[src/rtl/trdb_pkg.sv]
// Shared trace-encoder packet types for the packet scheduler.
// Packet formats, sync subformats, qualification status and queued request bundle.
package trdb_pkg;

  typedef enum logic [1:0] {
    F_OPT_EXT    = 2'h0,
    F_DIFF_DELTA = 2'h1,
    F_ADDR_ONLY  = 2'h2,
    F_SYNC       = 2'h3
  } trdb_format_e;

  typedef enum logic [1:0] {
    SF_START   = 2'h0,
    SF_TRAP    = 2'h1,
    SF_CONTEXT = 2'h2,
    SF_SUPPORT = 2'h3
  } trdb_f_sync_subformat_e;

  typedef enum logic [1:0] {
    NO_CHANGE  = 2'h0,
    ENDED_REP  = 2'h1,
    TRACE_LOST = 2'h2,
    ENDED_NTR  = 2'h3
  } qual_status_e;

  typedef struct packed {
    trdb_format_e           format;
    trdb_f_sync_subformat_e subformat;
    logic                   thaddr;
    logic                   lc_tc_mux;
    qual_status_e           qual_status;
  } trdb_pkt_req_s;

  function automatic logic is_sync_support(trdb_pkt_req_s r);
    return (r.format == F_SYNC) && (r.subformat == SF_SUPPORT);
  endfunction

endpackage

[src/rtl/trdb_pkt_fifo.sv]
// Request queue for the packet scheduler; caller gates push/pop.
// Head reads as zero when empty so the payload idles at its reset value.
module trdb_pkt_fifo
  import trdb_pkg::*;
#(
  parameter int unsigned DEPTH = 4
) (
  input  logic                     clk_i,
  input  logic                     rst_ni,
  input  logic                     flush_i,
  input  logic                     push_i,
  input  trdb_pkt_req_s            data_i,
  input  logic                     pop_i,
  output trdb_pkt_req_s            data_o,
  output logic [$clog2(DEPTH):0]   level_o,
  output logic                     full_o,
  output logic                     empty_o
);

  localparam int unsigned AW = $clog2(DEPTH);

  logic [AW-1:0] wptr_q, rptr_q;
  logic [AW:0]   level_q;
  trdb_pkt_req_s mem_q [DEPTH];

  assign full_o  = (level_q == (AW+1)'(DEPTH));
  assign empty_o = (level_q == '0);
  assign level_o = level_q;
  assign data_o  = empty_o ? '0 : mem_q[rptr_q];

  always_ff @(posedge clk_i) begin
    if (push_i) mem_q[wptr_q] <= data_i;
  end

  // Pointers wrap naturally: DEPTH is a power of two.
  always_ff @(posedge clk_i or negedge rst_ni) begin
    if (!rst_ni) begin
      wptr_q  <= '0;
      rptr_q  <= '0;
      level_q <= '0;
    end else if (flush_i) begin
      wptr_q  <= '0;
      rptr_q  <= '0;
      level_q <= '0;
    end else begin
      if (push_i) wptr_q <= wptr_q + 1'b1;
      if (pop_i)  rptr_q <= rptr_q + 1'b1;
      if (push_i && !pop_i)      level_q <= level_q + 1'b1;
      else if (pop_i && !push_i) level_q <= level_q - 1'b1;
    end
  end

endmodule

[src/rtl/trdb_packet_sched.sv]
// Packet request scheduler: FIFO queue, overflow tracking, resync timer.
// Resync timer is built only when TRDB_RESYNC_EN is defined.
module trdb_packet_sched
  import trdb_pkg::*;
#(
  parameter int unsigned DEPTH    = 4,
  parameter int unsigned RESYNC_W = 16
) (
  input  logic                   clk_i,
  input  logic                   rst_ni,
  input  logic                   valid_i,
  input  trdb_format_e           format_i,
  input  trdb_f_sync_subformat_e subformat_i,
  input  logic                   thaddr_i,
  input  logic                   lc_tc_mux_i,
  input  qual_status_e           qual_status_i,
  input  logic                   flush_i,
  output logic                   valid_o,
  input  logic                   ready_i,
  output trdb_format_e           format_o,
  output trdb_f_sync_subformat_e subformat_o,
  output logic                   thaddr_o,
  output logic                   lc_tc_mux_o,
  output qual_status_e           qual_status_o,
  output logic [$clog2(DEPTH):0] level_o,
  output logic                   lost_o,
  output logic                   lost_sticky_o,
  input  logic                   resync_tick_i,
  input  logic                   resync_rst_i,
  input  logic [RESYNC_W-1:0]    resync_max_i,
  output logic                   gt_max_resync_o,
  output logic                   et_max_resync_o
);

  trdb_pkt_req_s req_in, head;
  logic full, empty, push_en, pop_en, drop;
  logic lost_q, sticky_q;

  assign req_in = '{format:      format_i,
                    subformat:   subformat_i,
                    thaddr:      thaddr_i,
                    lc_tc_mux:   lc_tc_mux_i,
                    qual_status: qual_status_i};

  assign valid_o = !empty;
  assign pop_en  = valid_o && ready_i;
  assign push_en = valid_i && !flush_i && (!full || pop_en);
  assign drop    = valid_i && !flush_i && full && !pop_en;

  trdb_pkt_fifo #(
    .DEPTH (DEPTH)
  ) i_fifo (
    .clk_i   (clk_i),
    .rst_ni  (rst_ni),
    .flush_i (flush_i),
    .push_i  (push_en),
    .data_i  (req_in),
    .pop_i   (pop_en),
    .data_o  (head),
    .level_o (level_o),
    .full_o  (full),
    .empty_o (empty)
  );

  assign format_o      = head.format;
  assign subformat_o   = head.subformat;
  assign thaddr_o      = head.thaddr;
  assign lc_tc_mux_o   = head.lc_tc_mux;
  assign qual_status_o = head.qual_status;

  // A new loss outranks a same-cycle support-packet clear.
  always_ff @(posedge clk_i or negedge rst_ni) begin
    if (!rst_ni) begin
      lost_q   <= 1'b0;
      sticky_q <= 1'b0;
    end else begin
      lost_q <= drop;
      if (drop)
        sticky_q <= 1'b1;
      else if (pop_en && is_sync_support(head))
        sticky_q <= 1'b0;
    end
  end

  assign lost_o        = lost_q;
  assign lost_sticky_o = sticky_q;

`ifdef TRDB_RESYNC_EN
  logic [RESYNC_W-1:0] cnt_q;

  always_ff @(posedge clk_i or negedge rst_ni) begin
    if (!rst_ni)
      cnt_q <= '0;
    else if (resync_rst_i)
      cnt_q <= '0;
    else if (resync_tick_i && (cnt_q != '1))
      cnt_q <= cnt_q + 1'b1;
  end

  assign gt_max_resync_o = (cnt_q >= resync_max_i);
  assign et_max_resync_o = (resync_max_i != '0) &&
                           (cnt_q == resync_max_i - RESYNC_W'(1));
`else
  logic unused_resync;
  assign unused_resync   = ^{resync_tick_i, resync_rst_i, resync_max_i};
  assign gt_max_resync_o = 1'b0;
  assign et_max_resync_o = 1'b0;
`endif

endmodule

[config.mk]
export PLATFORM = asap7
export DESIGN_NAME = trdb_packet_sched
export DESIGN_NICKNAME = d
export VERILOG_FILES = /design/src/rtl/trdb_pkg.sv /design/src/rtl/trdb_pkt_fifo.sv /design/src/rtl/trdb_packet_sched.sv
export SDC_FILE = /design/constraint.sdc
export NUM_CORES = 1
export LEC_CHECK = 0
export BUFFER_PORTS_ARGS = -buffer_cell BUFx3_ASAP7_75t_R
export CAP_MARGIN = 30
export CELL_PAD_IN_SITES_DETAIL_PLACEMENT = 0
export CELL_PAD_IN_SITES_GLOBAL_PLACEMENT = 1
export CORE_ASPECT_RATIO = 0.5
export CORE_MARGIN = 0.75
export CORE_UTILIZATION = 39
export CORNER = WC
export CTS_CLUSTER_DIAMETER = 25
export DETAILED_ROUTE_END_ITERATION = 16
export GPL_TIMING_DRIVEN = 0
export HOLD_SLACK_MARGIN = 10.0
export PLACE_DENSITY = 0.75
export SLEW_MARGIN = 25
export SYNTH_ARGS = -nofsm -noshare
export SYNTH_HDL_FRONTEND = slang
export SYNTH_HIERARCHICAL = 1
export SYNTH_MINIMUM_KEEP_SIZE = 0
export SYNTH_SLANG_ARGS = --single-unit
export TNS_END_PERCENT = 50
[constraint.sdc]
# times in ps, capacitances in fF
create_clock -name clk_i -period 630 [get_ports clk_i]
set_input_delay 31.5 -clock clk_i [delete_from_list [all_inputs] [get_ports clk_i]]
set_output_delay 31.5 -clock clk_i [all_outputs]
set_load 5 [all_outputs]
==> impl_summary.txt, run 1 <==
----------------------------------------------------
[Final layout]
  # nets final ... 340
  Layout cell share with drive strength beyond 1 ... approximately 44%
  Synthesis-to-finish area growth ... 24.4%
  Number of inserted filler cells in the final layout ... slightly above 400
  Final core utilization ... between 50 and 60%
  Final instance area ... between 30 and 40 um2
  Antenna diodes ... 0

[STA]
  Final period util ... just under 100%
  Worst slew margin ... 76.4%
  Final TNS setup ... 0 ps
  Number of failing setup endpoints in the final timing report ... 0
  Unrepaired setup endpoints after global routing ... no
  Final Hold Viols ... 0
  Fmax achieved ... between 1500 and 2000 MHz
  Skew final ... between 4 and 5 ps
  Pins over their slew limit ... 0
  Actual slew at the worst max-slew pin ... 75.4 ps
  Minimum clock period after layout ... approximately 600 ps
  Final critical-path setup slack ... 17.3 ps

[Critical path]
  Largest stage delay on the critical path ... about 98 ps
  Arrival time at the worst endpoint ... around 670 ps
  Max Fanout on Critical Path ... 9
  CP max stage cell ... DFFASRHQNx1
  Required time worst endpoint ... 683 ps
  CP endpoint kind ... flop
  Register-to-Register Setup Slack ... 17 ps
  Type of element launching the critical path ... flop
  Critical path type ... reg2reg
  Cell Chain, Critical Path ... INVx2 > OR3x1 > BUFx3 > INVx2 > INVx4 > AND2x4 > OA211x2 > BUFx2 > BUFx6f > NAND2x1 > FAx1 > INVx1 > AND3x1 > OA21x2 > OA21x2

[Placed design]
  Detailed Place HPWL ... 385 um
  Setup slack at placement ... -4.75 ps
  Weighted congestion reported at the end of routability-driven placement ... 0.549
  Post-Place Cell Area ... about 34 um2
  Port-buffer cells ... 26

[Min path]
  HP Class ... in2reg

[Die]
  Boundary pin count ... 47
  Die Wd ... ~14 um
  Die ar. ... between 100 and 150 um2
  Placeable core region ... about 74 um2
  Y dimension of the die ... a little under 8 um
  Starting density of the core ... between 40% and 50%
  Placement Rows ... 22

[Detailed routing]
  DRT Wirelength ... roughly 560 um
  Total vias in the final route ... between 2000 and 2500
  DR DRC count ... 0
  Via density ... 5.96
  Detailed Route Iter0 Violations ... 22
  Drt first pass iters ... 4
  Number of routed nets with antenna violations ... 0
  Routed wire per std cell ... 1.59 um

[Synthesis]
  Ranking of synthesized cells by instance count ... INVx1, DFFHQNx1, NOR2x1
  Most common cell in the netlist ... INVx1
  Sequential-to-total area share from yosys stat ... 41.8%
  Number of synthesized register bits ... between 40 and 50
  Warnings from Yosys ... 33
  Cell types with the largest area share after synthesis ... DFFHQNx1, DFFASRHQNx1, NOR2x1, AO21x1, OA211x2
  Average instance area after synthesis ... approximately 0.13 um2
  Leading area contributor after synthesis ... DFFHQNx1
  Post-synth top area share ... 30.6%
  Post-synthesis cell count ... about 240
  Asr flop ratio synth ... a little over a fifth
  Number of distinct standard cells referenced by the synthesized netlist ... 28
  Synth Flop Type ... DFFHQNx1
  Cell area after synthesis ... slightly above 30 um2

[Status]
  Result of the run ... finished, final reports clean

[Clocking]
  CTS H-Tree Depth ... 2
  Clk pin slew, worst setup/hold paths ... about 38 ps
  Cell at the root of the clock tree ... BUFx4
  Clock latency at the later pin of the worst-skew pair ... a little over 80 ps
  Total CTS buffers ... 5
  Number of clock sinks ... 41
  Clk buf depth ... 2
  Clock tree from TritonCTS ... built

[GRT]
  Wire length of the first global-routing pass ... 908 um
  All-Layer GR Usage ... around 6.8%
  Pin count of the biggest net entering global routing ... 15
  Number of global-route vias before repair ... slightly above 2000
  Grt ovf ... 0

[Job]
  Number of max-cap violations ... 0

[Power and ir drop]
  Max IR drop VDD ... approximately 2800 uV
  PnR Total Power ... between 0.0003 and 0.0004 W
  Total power divided by cell area ... approximately 8900 mW/mm2
  Reported leakage power ... 490 nW

----------------------------------------------------
-- final cells by class --
type / count / area [um2] / area share, %
clock inverters: 2 / 0.175 / 0.462
well taps: 44 / 1.28 / 3.38
repair buffers: 58 / 4.61 / 12.2
inverters: 36 / 1.68 / 4.42
tie cells: 11 / 0.481 / 1.27
flip-flops and latches: 41 / 12.7 / 33.6
clock buffers: 6 / 0.948 / 2.50
multi-input cells: 136 / 13.3 / 35.2
plain buffers: 19 / 2.65 / 7.00
-- routing by layer --
metal	wire [um]	share of wire [%]	global-route usage (%)	vias to the layer above
M1	-	-	-	877
M2	243	43	15.8	1110
M3	258	46	13.3	100
M4	44	7.8	1.89	18
M5	15	2.7	1.84	0
M6	0	0	0	0
M7	0	0	0	-
-- kinds of logic after synthesis --
group	Yosys count	share of synthesized area, %
simple gates	68	20.1
flops	41	41.8
fa+ha+maj	1	0.670
compound gates	63	20.9
other cells	3	0.431
xor+xnor	4	2.11
buf+inv	55	14.0
-- state kept, by name, indices dropped and copies added, names as in the netlist --
register and count:
i_fifo/level_o 3, i_fifo/mem_q 32, i_fifo/rptr_q 2, i_fifo/wptr_q 2, lost_o 1, lost_sticky_o 1
-- metrics by stage --
step | hold WS, ps | std cells
floorplan | 3.25 | 243
global placement | 30.1 | 313
detailed placement | 29.9 | 313
CTS | 10.3 | 351
global route | 15.3 | 353
finish | 12.2 | 353
-- critical path, delay by kind of cell, from the launching register on --
family	cells	cell delay (ps)
simple gates	4	149
compound gates	3	116
buf+inv	7	184
flops	1	98
fa+ha+maj	1	35
-- worst paths after layout --
path | from | endpoint | cells past startpoint
max in group asynchronous | rst_ni | i_fifo/wptr_q[0] | 5
min in group asynchronous | rst_ni | i_fifo/level_o[0] | 5
hold reg to reg | lost_sticky_o | lost_sticky_o | 1
hold / removal | flush_i | lost_o | 4
setup reg to reg | i_fifo/level_o[1] | i_fifo/level_o[2] | 15
setup / recovery | i_fifo/level_o[1] | i_fifo/level_o[2] | 15
-- report_power, final --
part	leakage, nW	switching (W)	internal [W]	total [W]
combinational	349	0.0000842	0.0000920	0.000177
clock	21.0	0.0000211	0.0000250	0.0000461
sequential	120	0.0000172	0.0000992	0.000117
total	490	0.000122	0.000216	0.000339
-- cells in the final DEF (no fill, tap or decap), drive strengths merged --
master,Yosys,layout
DFFHQN,32,32
FA,1,1
OA211,18,18
TIEHI,2,9
OR4,1,1
AND5,1,1
XNOR2,4,4
NOR3,1,1
TIELO,1,2
OR3,3,3
AND3,8,8
BUF,19,83
OAI21,1,1
INV,36,38
AND2,4,4
AO21,32,32
NOR2,32,32
NAND2,18,18
AOI21,1,1
DFFASRHQN,9,9
OA21,11,11
-- what timing repair did --
item	CTS	global route
resized for setup	0	1
endpoints found under the setup margin	1	1
hold endpoints to repair	49	0
setup buffers	2	2
hold buffers	28	0
Note: power is estimated with default switching activity, not from simulation.
==> inputs of run 2 (changes only) <==
--- a/config.mk
+++ b/config.mk
@@ -11,13 +11,13 @@
 export CELL_PAD_IN_SITES_GLOBAL_PLACEMENT = 1
 export CORE_ASPECT_RATIO = 0.5
 export CORE_MARGIN = 0.75
-export CORE_UTILIZATION = 39
+export CORE_UTILIZATION = 43
 export CORNER = WC
 export CTS_CLUSTER_DIAMETER = 25
 export DETAILED_ROUTE_END_ITERATION = 16
 export GPL_TIMING_DRIVEN = 0
 export HOLD_SLACK_MARGIN = 10.0
-export PLACE_DENSITY = 0.75
+export PLACE_DENSITY = 0.78
 export SLEW_MARGIN = 25
 export SYNTH_ARGS = -nofsm -noshare
 export SYNTH_HDL_FRONTEND = slang
==> constraint.sdc (replaced) <==
# times in ps, capacitances in fF
create_clock -name clk_i -period 680 [get_ports clk_i]
set_input_delay 34 -clock clk_i [delete_from_list [all_inputs] [get_ports clk_i]]
set_output_delay 34 -clock clk_i [all_outputs]
set_load 5 [all_outputs]
==> run 2 against run 1 <==
Sequential power down 8%. Cell count fell by 2.0%. First-iteration DRC count down 18%. Fmax decreased by 6.4%. Clock skew increased by 0.091 ps. Sequential share of layout area is 0.43 points higher. Critical endpoint unchanged. Largest power group unchanged.
==> impl_summary.txt, run 2 (same netlist as run 1, synthesis figures left out) <==
----------------------------------------------------
[Clocking]
  CTS-repair resized insts ... 0
  Number of clock sinks ... 41
  Clock latency at the later pin of the worst-skew pair ... roughly 82 ps
  CTS H-Tree Depth ... 2
  Clk pin slew, worst setup/hold paths ... 38 ps
  Cell at the root of the clock tree ... BUFx4
  Clk buf depth ... 2
  Total CTS buffers ... 5
  Clock tree from TritonCTS ... built

[Placed design]
  Weighted congestion reported at the end of routability-driven placement ... 0.547
  Port-buffer cells ... 26
  Detailed Place HPWL ... about 380 um

[GRT]
  Number of global-route vias before repair ... ~2000
  All-Layer GR Usage ... 7.40%
  Wire length of the first global-routing pass ... around 900 um
  Pin count of the biggest net entering global routing ... 14
  M2 Use GR ... a little under a fifth
  M3 Resource Use GR ... between 10% and 20%
  Grt ovf ... 0
  Busiest grt layer ... M2
  M4 track demand over resource in global routing ... around 2.4%

[Detailed routing]
  Via density ... roughly 6
  Detailed Route Iter0 Violations ... 18
  Routed wire per std cell ... 1.66 um
  Total vias in the final route ... roughly 2100
  Number of routed nets with antenna violations ... 0
  DR DRC count ... 0
  Drt first pass iters ... 3
  DRT Wirelength ... around 570 um

[Final layout]
  Antenna diodes ... 0
  Synthesis-to-finish area growth ... 22.8%
  Layout cell share with drive strength beyond 1 ... about two fifths
  Final core utilization ... 55.6%
  Largest register by flop count ... i_fifo/mem_q
  Flip-flop count of the largest register after layout ... 32
  # nets final ... 335
  Commonest cells after routing, fill and taps aside ... INVx1, BUFx2, NOR2x1, DFFHQNx1, BUFx3
  Most frequent standard cell in the layout excluding fill and tap cells ... INVx1

[STA]
  Number of failing setup endpoints in the final timing report ... 0
  Final TNS setup ... 0 ps
  Unrepaired setup endpoints after global routing ... no
  Final Hold Viols ... 0
  Minimum clock period after layout ... between 600 and 700 ps
  Pins over their slew limit ... 0
  Skew final ... just under 5 ps
  Worst slew margin ... between 70% and 80%
  Actual slew at the worst max-slew pin ... 91.5 ps
  Fmax achieved ... between 1500 and 2000 MHz
  Final period util ... 96.3%

[Status]
  Result of the run ... finished, final reports clean

[Power and ir drop]
  Total power divided by cell area ... about 8400 mW/mm2
  Max IR drop VDD ... approximately 2200 uV
  Reported leakage power ... about 480 nW

[Die]
  Placement Rows ... 21
  Placeable core region ... 67.4 um2
  Starting density of the core ... a little under half
  Y dimension of the die ... ~7.5 um
  Die ar. ... 99.9 um2
  Die Wd ... ~13 um
  Boundary pin count ... 47

[Critical path]
  Max Fanout on Critical Path ... 9
  Required time worst endpoint ... roughly 730 ps
  CP endpoint kind ... flop
  Most repeated library cell on the critical path ... INVx1
  Arrival time at the worst endpoint ... 709 ps
  Worst path bufs/invs ... 7
  Critical path type ... reg2reg
  Type of element launching the critical path ... flop
  Gate family responsible for the most delay along the worst path ... buffers and inverters
  CP max stage cell ... DFFASRHQNx1
  Largest stage delay on the critical path ... between 90 and 100 ps
  Cell Chain, Critical Path ... INVx1 > OR3x1 > BUFx2 > INVx1 > INVx4 > AND2x4 > OA211x2 > BUFx2 > BUFx6f > NAND2x1 > FAx1 > INVx1 > AND3x1 > OA21x2 > OA21x2

[Job]
  Number of max-cap violations ... 0

[Min path]
  HP Class ... in2async

----------------------------------------------------
run 2: worst paths after layout:
path                                         from                 end  slack (ps)  depth (start not counted)
worst max-delay path            i_fifo/level_o[1]   i_fifo/level_o[2]          25                         15
worst min-delay path                       rst_ni              lost_o          11                          4
worst max register to register  i_fifo/level_o[1]   i_fifo/level_o[2]          25                         15
worst min register to register      lost_sticky_o       lost_sticky_o          85                          1
max in group asynchronous                  rst_ni    i_fifo/wptr_q[1]         642                          4
min in group clk_i                    format_i[1]  i_fifo/mem_q[1][7]          12                          3
run 2: what timing repair did:
action,CTS,global route
setup buffers,0,1
endpoints found under the setup margin,0,1
hold buffers,25,1
endpoints found under the hold margin,49,2
run 2: where the power goes:
group / leakage [nW] / switching [W] / total [W] / internal (W)
Sequential: 120 / 0.0000161 / 0.000108 / 0.0000920
Clock: 21.1 / 0.0000195 / 0.0000440 / 0.0000245
Combinational: 341 / 0.0000773 / 0.000161 / 0.0000831
run 2: through the flow:
step           worst slack [ps]  instance area (um2)  instances  total power (W)  hold slack [ps]
2_1_floorplan              19.3                 30.8        243         0.000237             5.75
3_3_place_gp               26.9                 34.3        311         0.000268             33.2
3_5_place_dp               22.9                 34.3        311         0.000268             32.8
4_1_cts                    14.7                 37.3        344         0.000313             11.2
5_1_grt                    1.73                 37.4        346         0.000325             10.1
6_report                   25.2                 37.4        346         0.000313             11.1
run 2: worst reg2reg max path, stage by stage (launching register included):
cell and delay, ps:
DFFASRHQNx1 99, INVx1 36, OR3x1 49, BUFx2 50
INVx1 35, INVx4 15, AND2x4 36, OA211x2 50
BUFx2 32, BUFx6f 31, NAND2x1 24, FAx1 36
INVx1 20, AND3x1 47, OA21x2 37, OA21x2 30
run 2: final cells by class:
class                           count  area (um2)
Fill cell                         386        29.9
Multi-Input combinational cell    136        13.3
Sequential cell                    41        12.7
Timing Repair Buffer               53        4.24
Buffer                             19        2.64
Inverter                           36        1.62
Tap cell                           42        1.22
Clock buffer                        7        1.06
Tie cell                           11       0.481
Clock inverter                      1      0.0729
run 2: routing by layer:
layer / vias up / routed length [um]
M1: 867 / -
M2: 1134 / 274
M3: 82 / 246
M4: 19 / 38
M5: 0 / 15
M6: 0 / 0
M7: - / 0
==> inputs of run 3 (changes only) <==
--- a/config.mk
+++ b/config.mk
@@ -11,13 +11,13 @@
 export CELL_PAD_IN_SITES_GLOBAL_PLACEMENT = 1
 export CORE_ASPECT_RATIO = 0.5
 export CORE_MARGIN = 0.75
-export CORE_UTILIZATION = 43
+export CORE_UTILIZATION = 45
 export CORNER = WC
 export CTS_CLUSTER_DIAMETER = 25
 export DETAILED_ROUTE_END_ITERATION = 16
 export GPL_TIMING_DRIVEN = 0
 export HOLD_SLACK_MARGIN = 10.0
-export PLACE_DENSITY = 0.78
+export PLACE_DENSITY = 0.82
 export SLEW_MARGIN = 25
 export SYNTH_ARGS = -nofsm -noshare
 export SYNTH_HDL_FRONTEND = slang
==> constraint.sdc (replaced) <==
# times in ps, capacitances in fF
create_clock -name clk_i -period 840 [get_ports clk_i]
set_input_delay 42 -clock clk_i [delete_from_list [all_inputs] [get_ports clk_i]]
set_output_delay 42 -clock clk_i [all_outputs]
set_load 5 [all_outputs]
==> run 3 against run 2 <==
Clock power decreased by 12%. Critical path depth unchanged. Hold slack improved by 5.5 ps. Clock skew increased by 1.1 ps. Design area decreased by 2.2%. First-iteration DRC count increased by 140%. Combinational power decreased by 20%. Worst setup slack improved by 160 ps. Core utilization increased by 0.052 points.
==> impl_summary.txt, run 3 (same netlist as run 1, synthesis figures left out) <==
----------------------------------------------------
[Critical path]
  Worst flop-to-flop path startpoint ... i_fifo/level_o[1]
  Type of element launching the critical path ... flop
  Critical path type ... reg2reg
  CP endpoint kind ... flop
  Critical path origin ... i_fifo/level_o[1]
  Worst path bufs/invs ... 7
  Cell Chain, Critical Path ... INVx1 > OR3x1 > BUFx2 > INVx1 > INVx4 > AND2x4 > OA211x2 > BUFx2 > BUFx6f > NAND2x1 > FAx1 > INVx1 > AND3x1 > OA21x2 > OA21x2
  Largest stage delay on the critical path ... 105 ps
  Gate family responsible for the most delay along the worst path ... buffers and inverters
  Required time worst endpoint ... 900 ps
  Max Fanout on Critical Path ... 9
  Most repeated library cell on the critical path ... INVx1
  Arrival time at the worst endpoint ... ~720 ps
  CP max stage cell ... DFFASRHQNx1

[Die]
  Die ar. ... slightly below 100 um2
  Y dimension of the die ... between 7 and 8 um
  Starting density of the core ... between 40% and 50%
  Placeable core region ... about 66 um2
  Placement Rows ... 21
  Boundary pin count ... 47
  Die Wd ... around 13 um

[Placed design]
  Weighted congestion reported at the end of routability-driven placement ... approximately 0.55
  Port-buffer cells ... 26
  Setup slack at placement ... about 190 ps
  Detailed Place HPWL ... 385 um

[STA]
  Skew final ... approximately 6 ps
  Final critical-path setup slack ... 182 ps
  Fmax achieved ... 1520 MHz
  Worst slew margin ... roughly 74%
  Pins over their slew limit ... 0
  Minimum clock period after layout ... 658 ps
  Number of failing setup endpoints in the final timing report ... 0
  Final TNS setup ... 0 ps
  Actual slew at the worst max-slew pin ... around 84 ps
  Final period util ... between 70% and 80%
  Final Hold Viols ... 0
  Unrepaired setup endpoints after global routing ... no

[Final layout]
  Commonest cells after routing, fill and taps aside ... INVx1, NOR2x1, DFFHQNx1
  Layout cell share with drive strength beyond 1 ... approximately two fifths
  Largest register by flop count ... i_fifo/mem_q
  Antenna diodes ... 0
  Synthesis-to-finish area growth ... 20.1%
  Most frequent standard cell in the layout excluding fill and tap cells ... INVx1
  # nets final ... ~320
  Flip-flop count of the largest register after layout ... 32

[Min path]
  HP Class ... in2reg
  Min-delay src ... thaddr_i

[Clocking]
  Total setup buffers inserted after CTS ... 0
  Clk pin slew, worst setup/hold paths ... ~40 ps
  Clock tree from TritonCTS ... built
  Clock latency at the later pin of the worst-skew pair ... around 83 ps
  CTS-repair resized insts ... 0
  Hold buffer count at cts ... 14
  Total CTS buffers ... 5
  Cell at the root of the clock tree ... BUFx4
  Clk buf depth ... 2
  CTS H-Tree Depth ... 2
  Number of clock sinks ... 41

[Detailed routing]
  Detailed Route Iter0 Violations ... between 40 and 50
  DRT Wirelength ... between 500 and 600 um
  Via density ... between 6 and 7
  Total vias in the final route ... between 2000 and 2500
  Sum of M3 wire segment lengths after detailed routing ... 255 um
  DRT M2 WL ... 234 um
  DR DRC count ... 0
  Drt first pass iters ... 2
  Number of routed nets with antenna violations ... 0
  M4 Routed Length ... roughly 37 um
  Routed wire per std cell ... 1.65 um

[Power and ir drop]
  Max IR drop VDD ... around 2000 uV
  Switching Share ... between 30% and 40%
  Clock power share ... between 10% and 20%
  Reported leakage power ... between 400 and 500 nW
  Sequential power share ... around a third
  Cell internal power dissipation ... between 0.00015 and 0.0002 W
  Total power divided by cell area ... just under 7000 mW/mm2
  Part of the power in combinational logic ... just over 50%
  Switching power summed over all nets ... 0.0000913 W

[Job]
  Number of max-cap violations ... 0

[GRT]
  All-Layer GR Usage ... approximately 7.6%
  Number of global-route vias before repair ... 2031
  Wire length of the first global-routing pass ... between 800 and 900 um
  Grt ovf ... 0
  Pin count of the biggest net entering global routing ... 15

[Status]
  Result of the run ... finished, final reports clean

----------------------------------------------------
[run 3: cell type report]
type / instances / area, um2
Fill cell: 338 / 29.2
Multi-Input combinational cell: 136 / 13.3
Sequential cell: 41 / 12.7
Timing Repair Buffer: 40 / 3.30
Buffer: 19 / 2.64
Inverter: 36 / 1.62
Tap cell: 42 / 1.22
Clock buffer: 7 / 1.15
Tie cell: 11 / 0.481
Clock inverter: 1 / 0.117
[run 3: layer usage]
metal	up-vias	track usage, %	share of wire, %
M5	0	2.44	4.2
M3	107	15.9	46
M2	1117	16.6	43
M6	0	0	0
M4	27	2.05	6.7
M7	-	0	0
M1	841	-	-
[run 3: final timing paths]
| path | slack [ps] | cells after the start | endpoint |
|---|---|---|---|
| worst max-delay path | 182 | 15 | i_fifo/level_o[2] |
| worst min-delay path | 17 | 3 | i_fifo/mem_q[1][3] |
| worst max register to register | 182 | 15 | i_fifo/level_o[2] |
| worst min register to register | 85 | 1 | lost_sticky_o |
| max in group asynchronous | 794 | 4 | i_fifo/rptr_q[0] |
| min in group asynchronous | 18 | 4 | i_fifo/level_o[0] |
[run 3: through the flow]
step	std cells	util (%)	hold WS [ps]	area [um2]	total power, W
after global routing	333	55.6	12.5	36.6	0.000264
after global placement	311	52.1	40.4	34.3	0.000216
after CTS	333	55.6	14.7	36.6	0.000256
after floorplan	243	-	13.8	30.8	0.000192
final	333	55.6	16.7	36.6	0.000255
after detailed placement	311	52.1	40.5	34.3	0.000217
[run 3: power by group through the flow]
stage / clock network, W / logic [W] / registers, W
floorplan: 0 / 0.000104 / 0.0000884
global placement: 0 / 0.000126 / 0.0000894
detailed placement: 0 / 0.000127 / 0.0000896
CTS: 0.0000393 / 0.000129 / 0.0000878
global route: 0.0000409 / 0.000135 / 0.0000889
finish: 0.0000387 / 0.000128 / 0.0000878
[run 3: worst register-to-register path, stage by stage (launching register included)]
cell and delay (ps):
DFFASRHQNx1 105, INVx1 39, OR3x1 53, BUFx2 50
INVx1 35, INVx4 15, AND2x4 36, OA211x2 50
BUFx2 32, BUFx6f 30, NAND2x1 22, FAx1 35
INVx1 20, AND3x1 46, OA21x2 37, OA21x2 30
